## config.mk

```make
export PLATFORM = asap7
export DESIGN_NAME = seg_serial_rx
export DESIGN_NICKNAME = d
export VERILOG_FILES = /design/src/rtl/seg_serial_rx.sv
export SDC_FILE = /design/constraint.sdc
export NUM_CORES = 1
export LEC_CHECK = 0
export ABC_AREA = 1
export ABC_CLOCK_PERIOD_IN_PS = 500
export BUFFER_PORTS_ARGS = -buffer_cell BUFx2_ASAP7_75t_R
export CORE_AREA = 1.5 1.5 17.2 13.5
export CORNER = WC
export CTS_BUF_LIST = BUFx4_ASAP7_75t_R BUFx8_ASAP7_75t_R
export DETAILED_ROUTE_END_ITERATION = 7
export DIE_AREA = 0 0 18.7 15
export MAX_ROUTING_LAYER = M5
export PLACE_DENSITY_LB_ADDON = 0.08
export SLEW_MARGIN = 20
export SYNTH_ARGS = -nofsm -noshare
export SYNTH_HDL_FRONTEND = slang
export SYNTH_SLANG_ARGS = --single-unit
```

## constraint.sdc

```tcl
# times in ps, capacitances in fF
create_clock -name clk -period 500 [get_ports clk]
set_input_delay 50 -clock clk [delete_from_list [all_inputs] [get_ports clk]]
set_output_delay 50 -clock clk [all_outputs]
set_load 2 [all_outputs]
```

## src/rtl/seg_serial_rx.sv

```systemverilog
// ============================================================================
//  Module   : seg_serial_rx
//  Purpose  : Serial receiver for the 32-bit segment link.
//             Builds each frame from the serial bits, decodes the digits back
//             to BCD, and flags framing, decode and link-loss errors.
//             When SEG_RX_ACTIVE_LOW_EN is defined, the segment bits are
//             decoded as active-low (common-anode boards).
//  Revision : 1.0  initial release
// ============================================================================
`default_nettype none

module seg_serial_rx #(
  parameter int NUM_DIGITS   = 4,
  parameter int LINK_TIMEOUT = 64
) (
  input  logic                      clk,
  input  logic                      rst,
  input  logic                      enable,
  input  logic                      data_in,
  input  logic                      sync_in,
  output logic [8*NUM_DIGITS-1:0]   seg_word,
  output logic                      word_valid,
  output logic [4*NUM_DIGITS-1:0]   bcd_out,
  output logic [NUM_DIGITS-1:0]     dp_out,
  output logic                      bcd_valid,
  output logic                      decode_err,
  output logic                      frame_err,
  output logic                      link_lost
);

  localparam int                  c_FRAME_BITS = 8 * NUM_DIGITS;
  localparam int                  c_CNT_W      = $clog2(c_FRAME_BITS + 1);
  localparam logic [c_CNT_W-1:0]  c_CNT_MAX    = c_CNT_W'(c_FRAME_BITS);
  localparam logic [c_CNT_W-1:0]  c_CNT_LAST   = c_CNT_W'(c_FRAME_BITS - 1);
  localparam logic [15:0]         c_TIMEOUT    = 16'(LINK_TIMEOUT);

  logic [c_FRAME_BITS-1:0] r_shreg;
  logic [c_CNT_W-1:0]      r_bit_cnt;
  logic [15:0]             r_timeout;
  logic [c_FRAME_BITS-1:0] w_next_shreg;

  logic [4*NUM_DIGITS-1:0] w_bcd;
  logic [NUM_DIGITS-1:0]   w_dp;
  logic [NUM_DIGITS-1:0]   w_bad;

  assign w_next_shreg = {data_in, r_shreg[c_FRAME_BITS-1:1]};

  // Receive path: shift, frame capture, short-frame resync and link watchdog
  always_ff @(posedge clk) begin
    if (rst) begin
      r_shreg    <= '0;
      r_bit_cnt  <= '0;
      r_timeout  <= '0;
      seg_word   <= '0;
      word_valid <= 1'b0;
      frame_err  <= 1'b0;
      link_lost  <= 1'b0;
    end else begin
      word_valid <= 1'b0;
      frame_err  <= 1'b0;
      if (enable) begin
        r_shreg <= w_next_shreg;
        if (sync_in) begin
          r_bit_cnt <= '0;
          if (r_bit_cnt >= c_CNT_LAST) begin
            seg_word   <= w_next_shreg;
            word_valid <= 1'b1;
            r_timeout  <= '0;
            link_lost  <= 1'b0;
          end else begin
            frame_err  <= 1'b1;
          end
        end else begin
          if (r_bit_cnt != c_CNT_MAX) begin
            r_bit_cnt <= r_bit_cnt + 1'b1;
          end
          if (r_timeout != c_TIMEOUT) begin
            r_timeout <= r_timeout + 16'd1;
          end
          if (r_timeout >= c_TIMEOUT - 16'd1) begin
            link_lost <= 1'b1;
          end
        end
      end
    end
  end

  // Per-digit seven-segment to BCD lookup
  for (genvar k = 0; k < NUM_DIGITS; k++) begin : g_digit
    logic [7:0] w_byte;
    logic [3:0] w_digit;
    logic       w_illegal;

`ifdef SEG_RX_ACTIVE_LOW_EN
    assign w_byte = ~seg_word[8*k +: 8];
`else
    assign w_byte = seg_word[8*k +: 8];
`endif

    always_comb begin
      w_digit   = 4'hE;
      w_illegal = 1'b0;
      case (w_byte[6:0])
        7'h3F:   w_digit = 4'h0;
        7'h06:   w_digit = 4'h1;
        7'h5B:   w_digit = 4'h2;
        7'h4F:   w_digit = 4'h3;
        7'h66:   w_digit = 4'h4;
        7'h6D:   w_digit = 4'h5;
        7'h7D:   w_digit = 4'h6;
        7'h07:   w_digit = 4'h7;
        7'h7F:   w_digit = 4'h8;
        7'h6F:   w_digit = 4'h9;
        7'h00:   w_digit = 4'hF;
        default: w_illegal = 1'b1;
      endcase
    end

    assign w_bcd[4*k +: 4] = w_digit;
    assign w_dp[k]         = w_byte[7];
    assign w_bad[k]        = w_illegal;
  end

  // Decode stage runs off the word_valid pulse, so it completes even while paused
  always_ff @(posedge clk) begin
    if (rst) begin
      bcd_out    <= '0;
      dp_out     <= '0;
      bcd_valid  <= 1'b0;
      decode_err <= 1'b0;
    end else begin
      bcd_valid <= word_valid;
      if (word_valid) begin
        bcd_out    <= w_bcd;
        dp_out     <= w_dp;
        decode_err <= |w_bad;
      end
    end
  end

endmodule

`default_nettype wire

```

==> impl_metrics.env, run 1 <==
export IMPL_status="finished clean"
export IMPL_post_synth_num_cell_types=31
export IMPL_layout_area_overhead_vs_synth_pct=6.29
export IMPL_timing_setup_tns_ps=0
export IMPL_grt_overflow_total=0
export IMPL_synth_area_leaders="DFFHQNx1_ASAP7_75t_R (36%), AOI21x1_ASAP7_75t_R (12%), NOR2x1_ASAP7_75t_R (8.6%)"
export IMPL_cts_htree_levels=3
export IMPL_synthesis_area_um2=90.2
export IMPL_p_leak_nw=1260
export IMPL_crit_type="reg2out"
export IMPL_vdd_ir_drop_worst_mv=1.54
export IMPL_remaining_drc_errors=0
export IMPL_num_vias=5976
export IMPL_tritoncts_clock_tree="built"
export IMPL_fillerInstances=994
export IMPL_final_net_count=786
export IMPL_worst_slew_pin_transition_ps=198
export IMPL_io_buffer_count=61
export IMPL_drtIter0Drc=102
export IMPL_rows=44
export IMPL_skew_ps=7.12
export IMPL_power_per_cell_area_nw_per_um2=3570
export IMPL_placeableCoreArea_um2=186
export IMPL_cts_inserted_buffers=9
export IMPL_synthesis_yosys_warnings=1
export IMPL_critPathMaxFanout=15
export IMPL_antenna_cells_inserted=0
export IMPL_required_time_of_the_worst_setup_path_ps=450
export IMPL_grt_util_all_layers_pct=9.59
export IMPL_clk_pin_slew_ps=44
export IMPL_vias_per_cell=6.85
export IMPL_synthCells=743
export IMPL_setup_worst_path_start_class="flip-flop"
export IMPL_synth_nets=748
export IMPL_tritoncts_num_sinks=110
export IMPL_final_critical_path_setup_slack_ps=52.6
export IMPL_worstPathArrival_ps=397
export IMPL_syn_area_per_cell_um2=0.121
export IMPL_layout_worst_path_cycle_share_pct=89.5
export IMPL_max_slew_margin_pct=38.1
export IMPL_cts_repair_timing_setup_buffer_count=0
export IMPL_finalWeightedCongestion=0.586
export IMPL_die_width_um=18.7
export IMPL_final_period_minus_worst_setup_slack_ps=447
export IMPL_slew_violations=0
export IMPL_synth_top_area_share_pct=35.6
export IMPL_initial_core_util_pct=48.5
export IMPL_via_count_of_the_first_global_routing_pass=5632
export IMPL_drt_first_pass_iters=4
export IMPL_cap_violations=0
export IMPL_hpwlAfterDp_um=1220
export IMPL_synth_seq_area_share_pct=35.6
export IMPL_multiInputGateArea_um2=49.3
export IMPL_finalHoldViolCount=0
export IMPL_wire_per_inst_um=1.92
export IMPL_holdCritPathClass="in2reg"
export IMPL_ant_nets=0
export IMPL_grt_max_degree=62
export IMPL_fp_dieArea_um2=281
export IMPL_clk_root_buf="BUFx4_ASAP7_75t_R"
export IMPL_synth_area_leader_cell="DFFHQNx1_ASAP7_75t_R"
export IMPL_grt_pass1_wl_um=2760
export IMPL_grt_setup_unrepaired="no"
export IMPL_layout_drive_gt1_share_pct=23.2
export IMPL_die_height_um=15
export IMPL_clockBufferDepth=2
export IMPL_postSynthRegisterBits=110
export IMPL_worst_setup_path_end_kind="output pin"
export IMPL_pre_cts_ws_ps=71.3
export IMPL_finalSetupViolCount=0
export IMPL_area_sequential_um2=32.1
export IMPL_io_pins=62
export IMPL_clkLatencyLatePin_ps=99
export IMPL_achievable_frequency_ghz=2.24
export IMPL_drt_total_wl_um=1680
-- through the flow --
step | hold WS (ps) | area (um^2) | utilization (%) | cells | power (W)
finish | 6.51 | 95.9 | 51.5 | 873 | 0.000342
floorplan | 74.1 | 90.2 | - | 743 | 0.000245
CTS | 4.34 | 95.9 | 51.5 | 873 | 0.000344
global placement | 76.8 | 94.2 | 50.6 | 857 | 0.000246
global route | 5.14 | 95.9 | 51.5 | 873 | 0.000351
detailed placement | 77.3 | 94.2 | 50.6 | 857 | 0.000247
-- synth_stat cells, drive strengths merged --
library cell / instances
OR3: 7
AOI221: 2
BUF: 43
AOI22: 1
AO22: 1
OR4: 1
NOR2: 96
AND4: 3
OA21: 46
AOI21: 89
NAND3: 22
XOR2: 1
DFFHQN: 110
AND2: 20
AND3: 22
OA211: 4
INV: 106
NAND2: 69
OR2: 1
OAI21: 13
AO21: 79
NOR3: 7
-- cells in the final DEF (no fill, tap or decap), types with 4 or more instances in the layout --
cell                    n
OA21x2_ASAP7_75t_R     46
OAI21x1_ASAP7_75t_R    13
INVx2_ASAP7_75t_R      13
AOI21x1_ASAP7_75t_R    89
AND3x1_ASAP7_75t_R     22
OR3x1_ASAP7_75t_R       7
AO21x1_ASAP7_75t_R     79
OA211x2_ASAP7_75t_R     4
BUFx4_ASAP7_75t_R      10
AND2x2_ASAP7_75t_R     19
BUFx2_ASAP7_75t_R      65
NAND3x1_ASAP7_75t_R    22
NAND2x1_ASAP7_75t_R    66
NOR3x1_ASAP7_75t_R      7
DFFHQNx1_ASAP7_75t_R  110
NOR2x1_ASAP7_75t_R     89
INVx1_ASAP7_75t_R      92
NOR2x2_ASAP7_75t_R      7
-- layer usage --
layer  wire length [um]  vias to the layer above  GRT usage, %
M7                    0                        -             -
M6                    0                        0             -
M5                   22                        0          1.12
M4                  103                       42          2.38
M3                  749                      214          13.3
M2                  803                     3251          19.3
M1                    -                     2469             -
-- flip-flops by register name, indices dropped and copies added (netlist names) --
signal	count
bcd_out	16
bcd_valid	1
decode_err	1
dp_out	4
frame_err	1
link_lost	1
r_bit_cnt	6
r_shreg	31
r_timeout	16
seg_word	32
word_valid	1
-- logic make-up (layout without fill, tap and decap cells) --
group | after synthesis | in the layout | share of synthesized area, %
AOI/OAI and AO/OA | 235 | 235 | 27.3
xor gates and xnor gates | 1 | 1 | 0.178
buffers and inverters | 149 | 191 | 9.75
DFF | 110 | 110 | 35.6
and+or+nand+nor | 248 | 248 | 27.2
-- critical path, stage by stage, from the launching register on --
cell	delay [ps]
DFFHQNx1_ASAP7_75t_R	89
INVx1_ASAP7_75t_R	98
BUFx6f_ASAP7_75t_R	68
BUFx2_ASAP7_75t_R	40
-- final cells by class --
class	count	share of cell area, %
Timing Repair Buffer	70	5.52
Clock inverter	3	0.243
Multi-Input combinational cell	484	51.5
Inverter	106	5.22
Tap cell	88	2.68
Sequential cell	110	33.5
Clock buffer	12	1.43
-- worst paths after layout --
kind                start            to  slack, ps  cells after the start
max reg2reg  r_bit_cnt[2]  seg_word[31]         61                      7
max            word_valid    word_valid         53                      3
min reg2reg    r_shreg[1]   seg_word[0]         72                      1
min                   rst    bcd_out[8]          7                      2
-- power breakdown --
group	total, W	switching (W)	internal [W]
sequential	0.000213	0.00000463	0.000208
clock	0.000105	0.0000636	0.0000409
combinational	0.0000248	0.0000148	0.00000900
total	0.000342	0.0000830	0.000258
-- timing repair --
item / in CTS / in global routing
hold buffers: 1 / 0
hold endpoints to repair: 1 / 0
resized for setup: 0 / 0
Power figures use the tool's default switching activity.
==> run 2, diff against run 1 <==
Settings changed: ABC_CLOCK_PERIOD_IN_PS 500 to 413.
Clock period 500 ps to 413 ps, I/O delays scaled along.
==> run 2 against run 1 <==
Against the previous run:
- via count rose by 3.3%
- sequential share of layout area fell by 1.0 points
- sequential power rose by 21%
- highest routed layer unchanged
- critical endpoint is now r_timeout[13]
- die area did not move
- first-iteration DRC count fell by 2.9%
- final cell count rose by 4.5%
- largest power group unchanged
- clock-buffer cell count fell by 3
- utilization rose by 1.7 points
- worst hold slack improved by 1.6 ps
- wire length rose by 2.4%
- flip-flop and latch count did not move
- critical path depth rose by 4
==> impl_metrics.env, run 2 (synthesis results as in run 1) <==
export IMPL_fin_hold_ws_ps=8.07
export IMPL_crit_path_top_delay_cell="DFFHQNx1_ASAP7_75t_R"
export IMPL_cap_violations=0
export IMPL_timing_setup_tns_ps=0
export IMPL_power_per_cell_area_nw_per_um2=4150
export IMPL_switching_power_w=0.000108
export IMPL_tritoncts_clock_tree="built"
export IMPL_largest_register_ffs=32
export IMPL_final_period_minus_worst_setup_slack_ps=398
export IMPL_grt_overflow_total=0
export IMPL_worstPathArrival_ps=476
export IMPL_rows=44
export IMPL_die_height_um=15
export IMPL_worst_setup_path_end_kind="flip-flop"
export IMPL_slew_violations=0
export IMPL_p_leak_nw=1320
export IMPL_cts_htree_levels=3
export IMPL_achievable_frequency_ghz=2.51
export IMPL_crit_top_cell="AOI21x1_ASAP7_75t_R"
export IMPL_holdCritPathClass="in2reg"
export IMPL_max_flop_register="seg_word"
export IMPL_clkLatencyLatePin_ps=101
export IMPL_tritoncts_num_sinks=110
export IMPL_wire_per_inst_um=1.89
export IMPL_max_slew_margin_pct=24.4
export IMPL_finalSetupViolCount=0
export IMPL_die_width_um=18.7
export IMPL_crit_type="reg2reg"
export IMPL_layout_area_overhead_vs_synth_pct=9.76
export IMPL_io_pins=62
export IMPL_finalWeightedCongestion=0.586
export IMPL_timing_critical_path_to="r_timeout[13]"
export IMPL_cell_internal_pwr_w=0.000301
export IMPL_grt_setup_unrepaired="no"
export IMPL_worst_slew_pin_transition_ps=242
export IMPL_io_buffer_count=61
export IMPL_r2r_slack_ps=15
export IMPL_critical_path_max_stage_delay_ps=107
export IMPL_drtIter0Drc=99
export IMPL_clk_pin_slew_ps=48
export IMPL_finalHoldViolCount=0
export IMPL_drt_first_pass_iters=3
export IMPL_clk_root_buf="BUFx4_ASAP7_75t_R"
export IMPL_grt_pass1_wl_um=2790
export IMPL_fillerInstances=1010
export IMPL_rr_startpoint="r_timeout[0]"
export IMPL_fp_dieArea_um2=281
export IMPL_antenna_cells_inserted=0
export IMPL_critPathMaxFanout=9
export IMPL_pre_cts_ws_ps=18.8
export IMPL_timing_critical_path_cells="NOR2x1, NAND2x1, NOR2x2, AND2x4, AOI21x1, OAI21x1, AOI21x1"
export IMPL_drt_total_wl_um=1720
export IMPL_via_count_of_the_first_global_routing_pass=5794
export IMPL_crit_path_start="r_timeout[0]"
export IMPL_cts_inserted_buffers=9
export IMPL_placeableCoreArea_um2=186
export IMPL_initial_core_util_pct=48.5
export IMPL_final_critical_path_setup_slack_ps=15.2
export IMPL_vdd_ir_drop_worst_mv=1.93
export IMPL_hpwlAfterDp_um=1270
export IMPL_comb_power_share_pct=7.5
export IMPL_clockBufferDepth=2
export IMPL_grt_max_degree=59
export IMPL_grt_util_all_layers_pct=9.76
export IMPL_layout_drive_gt1_share_pct=27.2
export IMPL_largestRegisters="seg_word (32), r_shreg (31)"
export IMPL_regToRegEndpoint="r_timeout[13]"
export IMPL_seq_power_share_pct=62.7
export IMPL_status="finished clean"
export IMPL_mostFrequentLayoutCells="DFFHQNx1_ASAP7_75t_R (109), BUFx2_ASAP7_75t_R (101), INVx1_ASAP7_75t_R (91)"
export IMPL_layout_worst_path_cycle_share_pct=96.3
export IMPL_placed_cell_area_um2=96.4
export IMPL_required_time_of_the_worst_setup_path_ps=491
export IMPL_switching_share_pct=26.4
export IMPL_ant_nets=0
export IMPL_finish_instance_area_um2=99.0
export IMPL_setup_worst_path_start_class="flip-flop"
export IMPL_layout_cells_most_common="DFFHQNx1_ASAP7_75t_R"
export IMPL_clock_power_share_pct=29.7
export IMPL_final_net_count=824
export IMPL_vias_per_cell=6.77
export IMPL_num_vias=6172
export IMPL_skew_ps=7.95
export IMPL_ff2ff_path_depth=7
export IMPL_remaining_drc_errors=0
export IMPL_worst_hold_path_cell_count=3
==> run 2: cell types whose count changed in the layout (fill, tap and decap cells not counted), sizes merged <==
cell / before / now
NAND2: 69 / 70
INV: 109 / 112
BUF: 82 / 116
CKINVDC: 0 / 1
==> run 2: through the flow <==
stage | std cells | power, W | util (%)
2_1_floorplan | 743 | 0.000297 | -
3_3_place_gp | 886 | 0.000299 | 51.8
3_5_place_dp | 886 | 0.000299 | 51.8
4_1_cts | 905 | 0.000414 | 52.9
5_1_grt | 912 | 0.000423 | 53.2
6_report | 912 | 0.000411 | 53.2
==> run 2: repair_timing <==
item                       in CTS  in global routing
gates resized for setup         0                  4
setup endpoints to repair       0                 17
hold buffers                    3                  0
setup buffers                   0                  6
hold endpoints to repair       12                  0
==> run 2: worst min-delay path by stage <==
stage | start | end
final | enable | r_bit_cnt[1]
after global routing | enable | r_bit_cnt[1]
after CTS | enable | r_bit_cnt[1]
after detailed placement | r_shreg[1] | seg_word[0]
after global placement | r_shreg[1] | seg_word[0]
after floorplan | r_shreg[1] | seg_word[0]
==> run 2: cell type report <==
cell class | count | area [um^2] | area share (%)
Clock inverter | 7 | 0.787 | 0.795
Multi-Input combinational cell | 485 | 49.5 | 50.0
Sequential cell | 110 | 32.1 | 32.4
Clock buffer | 9 | 0.919 | 0.928
Inverter | 106 | 5.02 | 5.07
Timing Repair Buffer | 107 | 8.09 | 8.17
Tap cell | 88 | 2.57 | 2.59
==> run 2: power groups by stage <==
stage | clock [W] | combinational, W | sequential [W]
after floorplan | 0 | 0.0000288 | 0.000268
after global placement | 0 | 0.0000300 | 0.000269
after detailed placement | 0 | 0.0000303 | 0.000269
after CTS | 0.000126 | 0.0000308 | 0.000258
after global routing | 0.000132 | 0.0000327 | 0.000258
final | 0.000122 | 0.0000309 | 0.000258
==> run 2: layer usage <==
metal | up-vias | GRT usage, % | wire length [um]
M1 | 2547 | - | -
M2 | 3337 | 19.4 | 800
M3 | 252 | 13.8 | 767
M4 | 36 | 2.41 | 124
M5 | 0 | 1.13 | 27
M6 | 0 | - | 0
M7 | - | - | 0
==> run 2: critical path, delay by kind of cell, from the launching register on <==
| family | cells | cell delay, ps |
|---|---|---|
| flip-flops | 1 | 107 |
| AND/OR/NAND/NOR | 4 | 187 |
| AO/OA/AOI/OAI | 3 | 77 |
==> run 3, diff against run 2 <==
Settings changed: GPL_TIMING_DRIVEN set to 0, PLACE_DENSITY set to 0.77, PLACE_DENSITY_LB_ADDON 0.08 to unset.
==> run 3 against run 2 <==
Against the previous run:
- first-iteration DRC count is 9.1% lower
- clock skew is essentially flat
- power is 1.8% higher
- critical path type unchanged
- combinational power increased by 9.4%
==> impl_metrics.env, run 3 (synthesis results as in run 1) <==
export IMPL_grtUsagem3_pct=12.6
export IMPL_pre_cts_ws_ps=2.82
export IMPL_drt_total_wl_um=1650
export IMPL_layout_drive_gt1_share_pct=28.8
export IMPL_drt_first_pass_iters=3
export IMPL_cp_depth=9
export IMPL_grt_util_all_layers_pct=9.28
export IMPL_grt_max_degree=20
export IMPL_multiInputGateArea_um2=49.3
export IMPL_area_sequential_um2=32.1
export IMPL_die_width_um=18.7
export IMPL_worst_setup_path_end_kind="flip-flop"
export IMPL_cts_inserted_buffers=9
export IMPL_clkLatencyLatePin_ps=102
export IMPL_grt_busiest_layer="M2"
export IMPL_fp_dieArea_um2=281
export IMPL_crit_top_cell="NOR2x1_ASAP7_75t_R"
export IMPL_mostFrequentLayoutCells="BUFx2_ASAP7_75t_R (116), DFFHQNx1_ASAP7_75t_R (110), INVx1_ASAP7_75t_R (91)"
export IMPL_critical_path_max_stage_delay_ps=115
export IMPL_crit_type="reg2reg"
export IMPL_final_net_count=846
export IMPL_die_height_um=15
export IMPL_status="finished clean"
export IMPL_crit_path_top_delay_cell="DFFHQNx1_ASAP7_75t_R"
export IMPL_critPathMaxFanout=4
export IMPL_finalHoldViolCount=0
export IMPL_num_vias=6231
export IMPL_largestRegisters="seg_word (32), r_shreg (31)"
export IMPL_holdCritPathClass="in2reg"
export IMPL_drtIter0Drc=90
export IMPL_p_leak_nw=1370
export IMPL_rows=44
export IMPL_finalWeightedCongestion=0.581
export IMPL_slew_violations=0
export IMPL_grt_use_m2_pct=18.7
export IMPL_grt_overflow_total=0
export IMPL_timing_setup_tns_ps=0
export IMPL_layout_cells_most_common="BUFx2_ASAP7_75t_R"
export IMPL_antenna_cells_inserted=0
export IMPL_timing_critical_path_cells="NAND2x1, NOR2x1, NAND3x1, INVx1, NOR2x1, NAND2x1, NOR2x1, NOR2x1, AOI21x1"
export IMPL_cts_htree_levels=3
export IMPL_tritoncts_num_sinks=110
export IMPL_max_slew_margin_pct=61.1
export IMPL_fin_hold_ws_ps=16.1
export IMPL_largest_register_ffs=32
export IMPL_clk_pin_slew_ps=49
export IMPL_setup_worst_path_start_class="flip-flop"
export IMPL_report_power_total_w=0.000418
export IMPL_skew_ps=7.97
export IMPL_grt_pass1_wl_um=2640
export IMPL_wire_per_inst_um=1.77
export IMPL_finalSetupViolCount=0
export IMPL_initial_core_util_pct=48.5
export IMPL_required_time_of_the_worst_setup_path_ps=497
export IMPL_layout_area_overhead_vs_synth_pct=12.2
export IMPL_io_pins=62
export IMPL_vias_per_cell=6.67
export IMPL_placeableCoreArea_um2=186
export IMPL_grt_m4_usage_pct=2.23
export IMPL_layout_worst_path_cycle_share_pct=97.0
export IMPL_buffers_plus_inverters_on_the_worst_setup_path=1
export IMPL_achievable_frequency_ghz=2.50
export IMPL_fillerInstances=985
export IMPL_post_route_util_pct=54.4
export IMPL_cap_violations=0
export IMPL_worstPathArrival_ps=485
export IMPL_ff2ff_path_depth=9
export IMPL_vdd_ir_drop_worst_mv=1.85
export IMPL_category_of_cells_accounting_for_the_largest_share_of_critical_path_delay="simple AND/OR/NAND/NOR gates"
export IMPL_tritoncts_clock_tree="built"
export IMPL_worst_slew_pin_transition_ps=124
export IMPL_clk_root_buf="BUFx4_ASAP7_75t_R"
export IMPL_worst_hold_path_cell_count=5
export IMPL_ant_nets=0
export IMPL_final_period_minus_worst_setup_slack_ps=401
export IMPL_via_count_of_the_first_global_routing_pass=5585
export IMPL_clockBufferDepth=2
export IMPL_hpwlAfterDp_um=1290
export IMPL_max_flop_register="seg_word"
export IMPL_remaining_drc_errors=0
export IMPL_io_buffer_count=58
export IMPL_power_per_cell_area_nw_per_um2=4130
export IMPL_final_critical_path_setup_slack_ps=12.4
## run 3: what timing repair did
item	4_1_cts	5_1_grt
endpoints found under the hold margin	7	0
setup buffers	4	23
gates resized for setup	1	2
hold buffers	3	0
pin swaps	0	6
endpoints found under the setup margin	4	42
## run 3: layer usage
layer | part of all wire (%) | routed length, um
M4 | 7.5 | 124
M5 | 1.9 | 31
M6 | 0 | 0
M2 | 46 | 766
M3 | 44 | 726
M7 | 0 | 0
## run 3: metrics by stage
step	cells	cell area, um^2
after floorplan	743	90.2
after detailed placement	889	97.0
after global routing	934	101
final	934	101
after global placement	889	97.0
after CTS	911	99.5
## run 3: where the power goes
group          switching, W  internal, W  leakage, nW  total [W]
sequential       0.00000566     0.000252          285   0.000258
clock             0.0000871    0.0000396         26.4   0.000127
combinational     0.0000190    0.0000137         1050  0.0000338
total              0.000112     0.000305         1370   0.000418
## run 3: cell type report
| type | instances | area share, % |
|---|---|---|
| multi-input cells | 484 | 48.8 |
| clock inverters | 7 | 1.07 |
| clock buffers | 9 | 0.908 |
| well taps | 88 | 2.54 |
| repair buffers | 88 | 6.38 |
| flip-flops and latches | 110 | 31.7 |
| plain buffers | 42 | 3.70 |
| inverters | 106 | 4.96 |
## run 3: worst reg2reg max path, stage delays in order, from the launching register on
cell	delay, ps
DFFHQNx1_ASAP7_75t_R	115
NAND2x1_ASAP7_75t_R	46
NOR2x1_ASAP7_75t_R	40
NAND3x1_ASAP7_75t_R	36
INVx1_ASAP7_75t_R	29
NOR2x1_ASAP7_75t_R	29
NAND2x1_ASAP7_75t_R	24
NOR2x1_ASAP7_75t_R	26
NOR2x1_ASAP7_75t_R	21
AOI21x1_ASAP7_75t_R	19
## run 3: worst paths after layout
check                 endpoint  slack, ps         from
setup / recovery    decode_err         12  seg_word[5]
hold / removal    r_timeout[8]         16      sync_in
setup reg to reg    decode_err         12  seg_word[5]
hold reg to reg     r_shreg[6]         79   r_shreg[7]
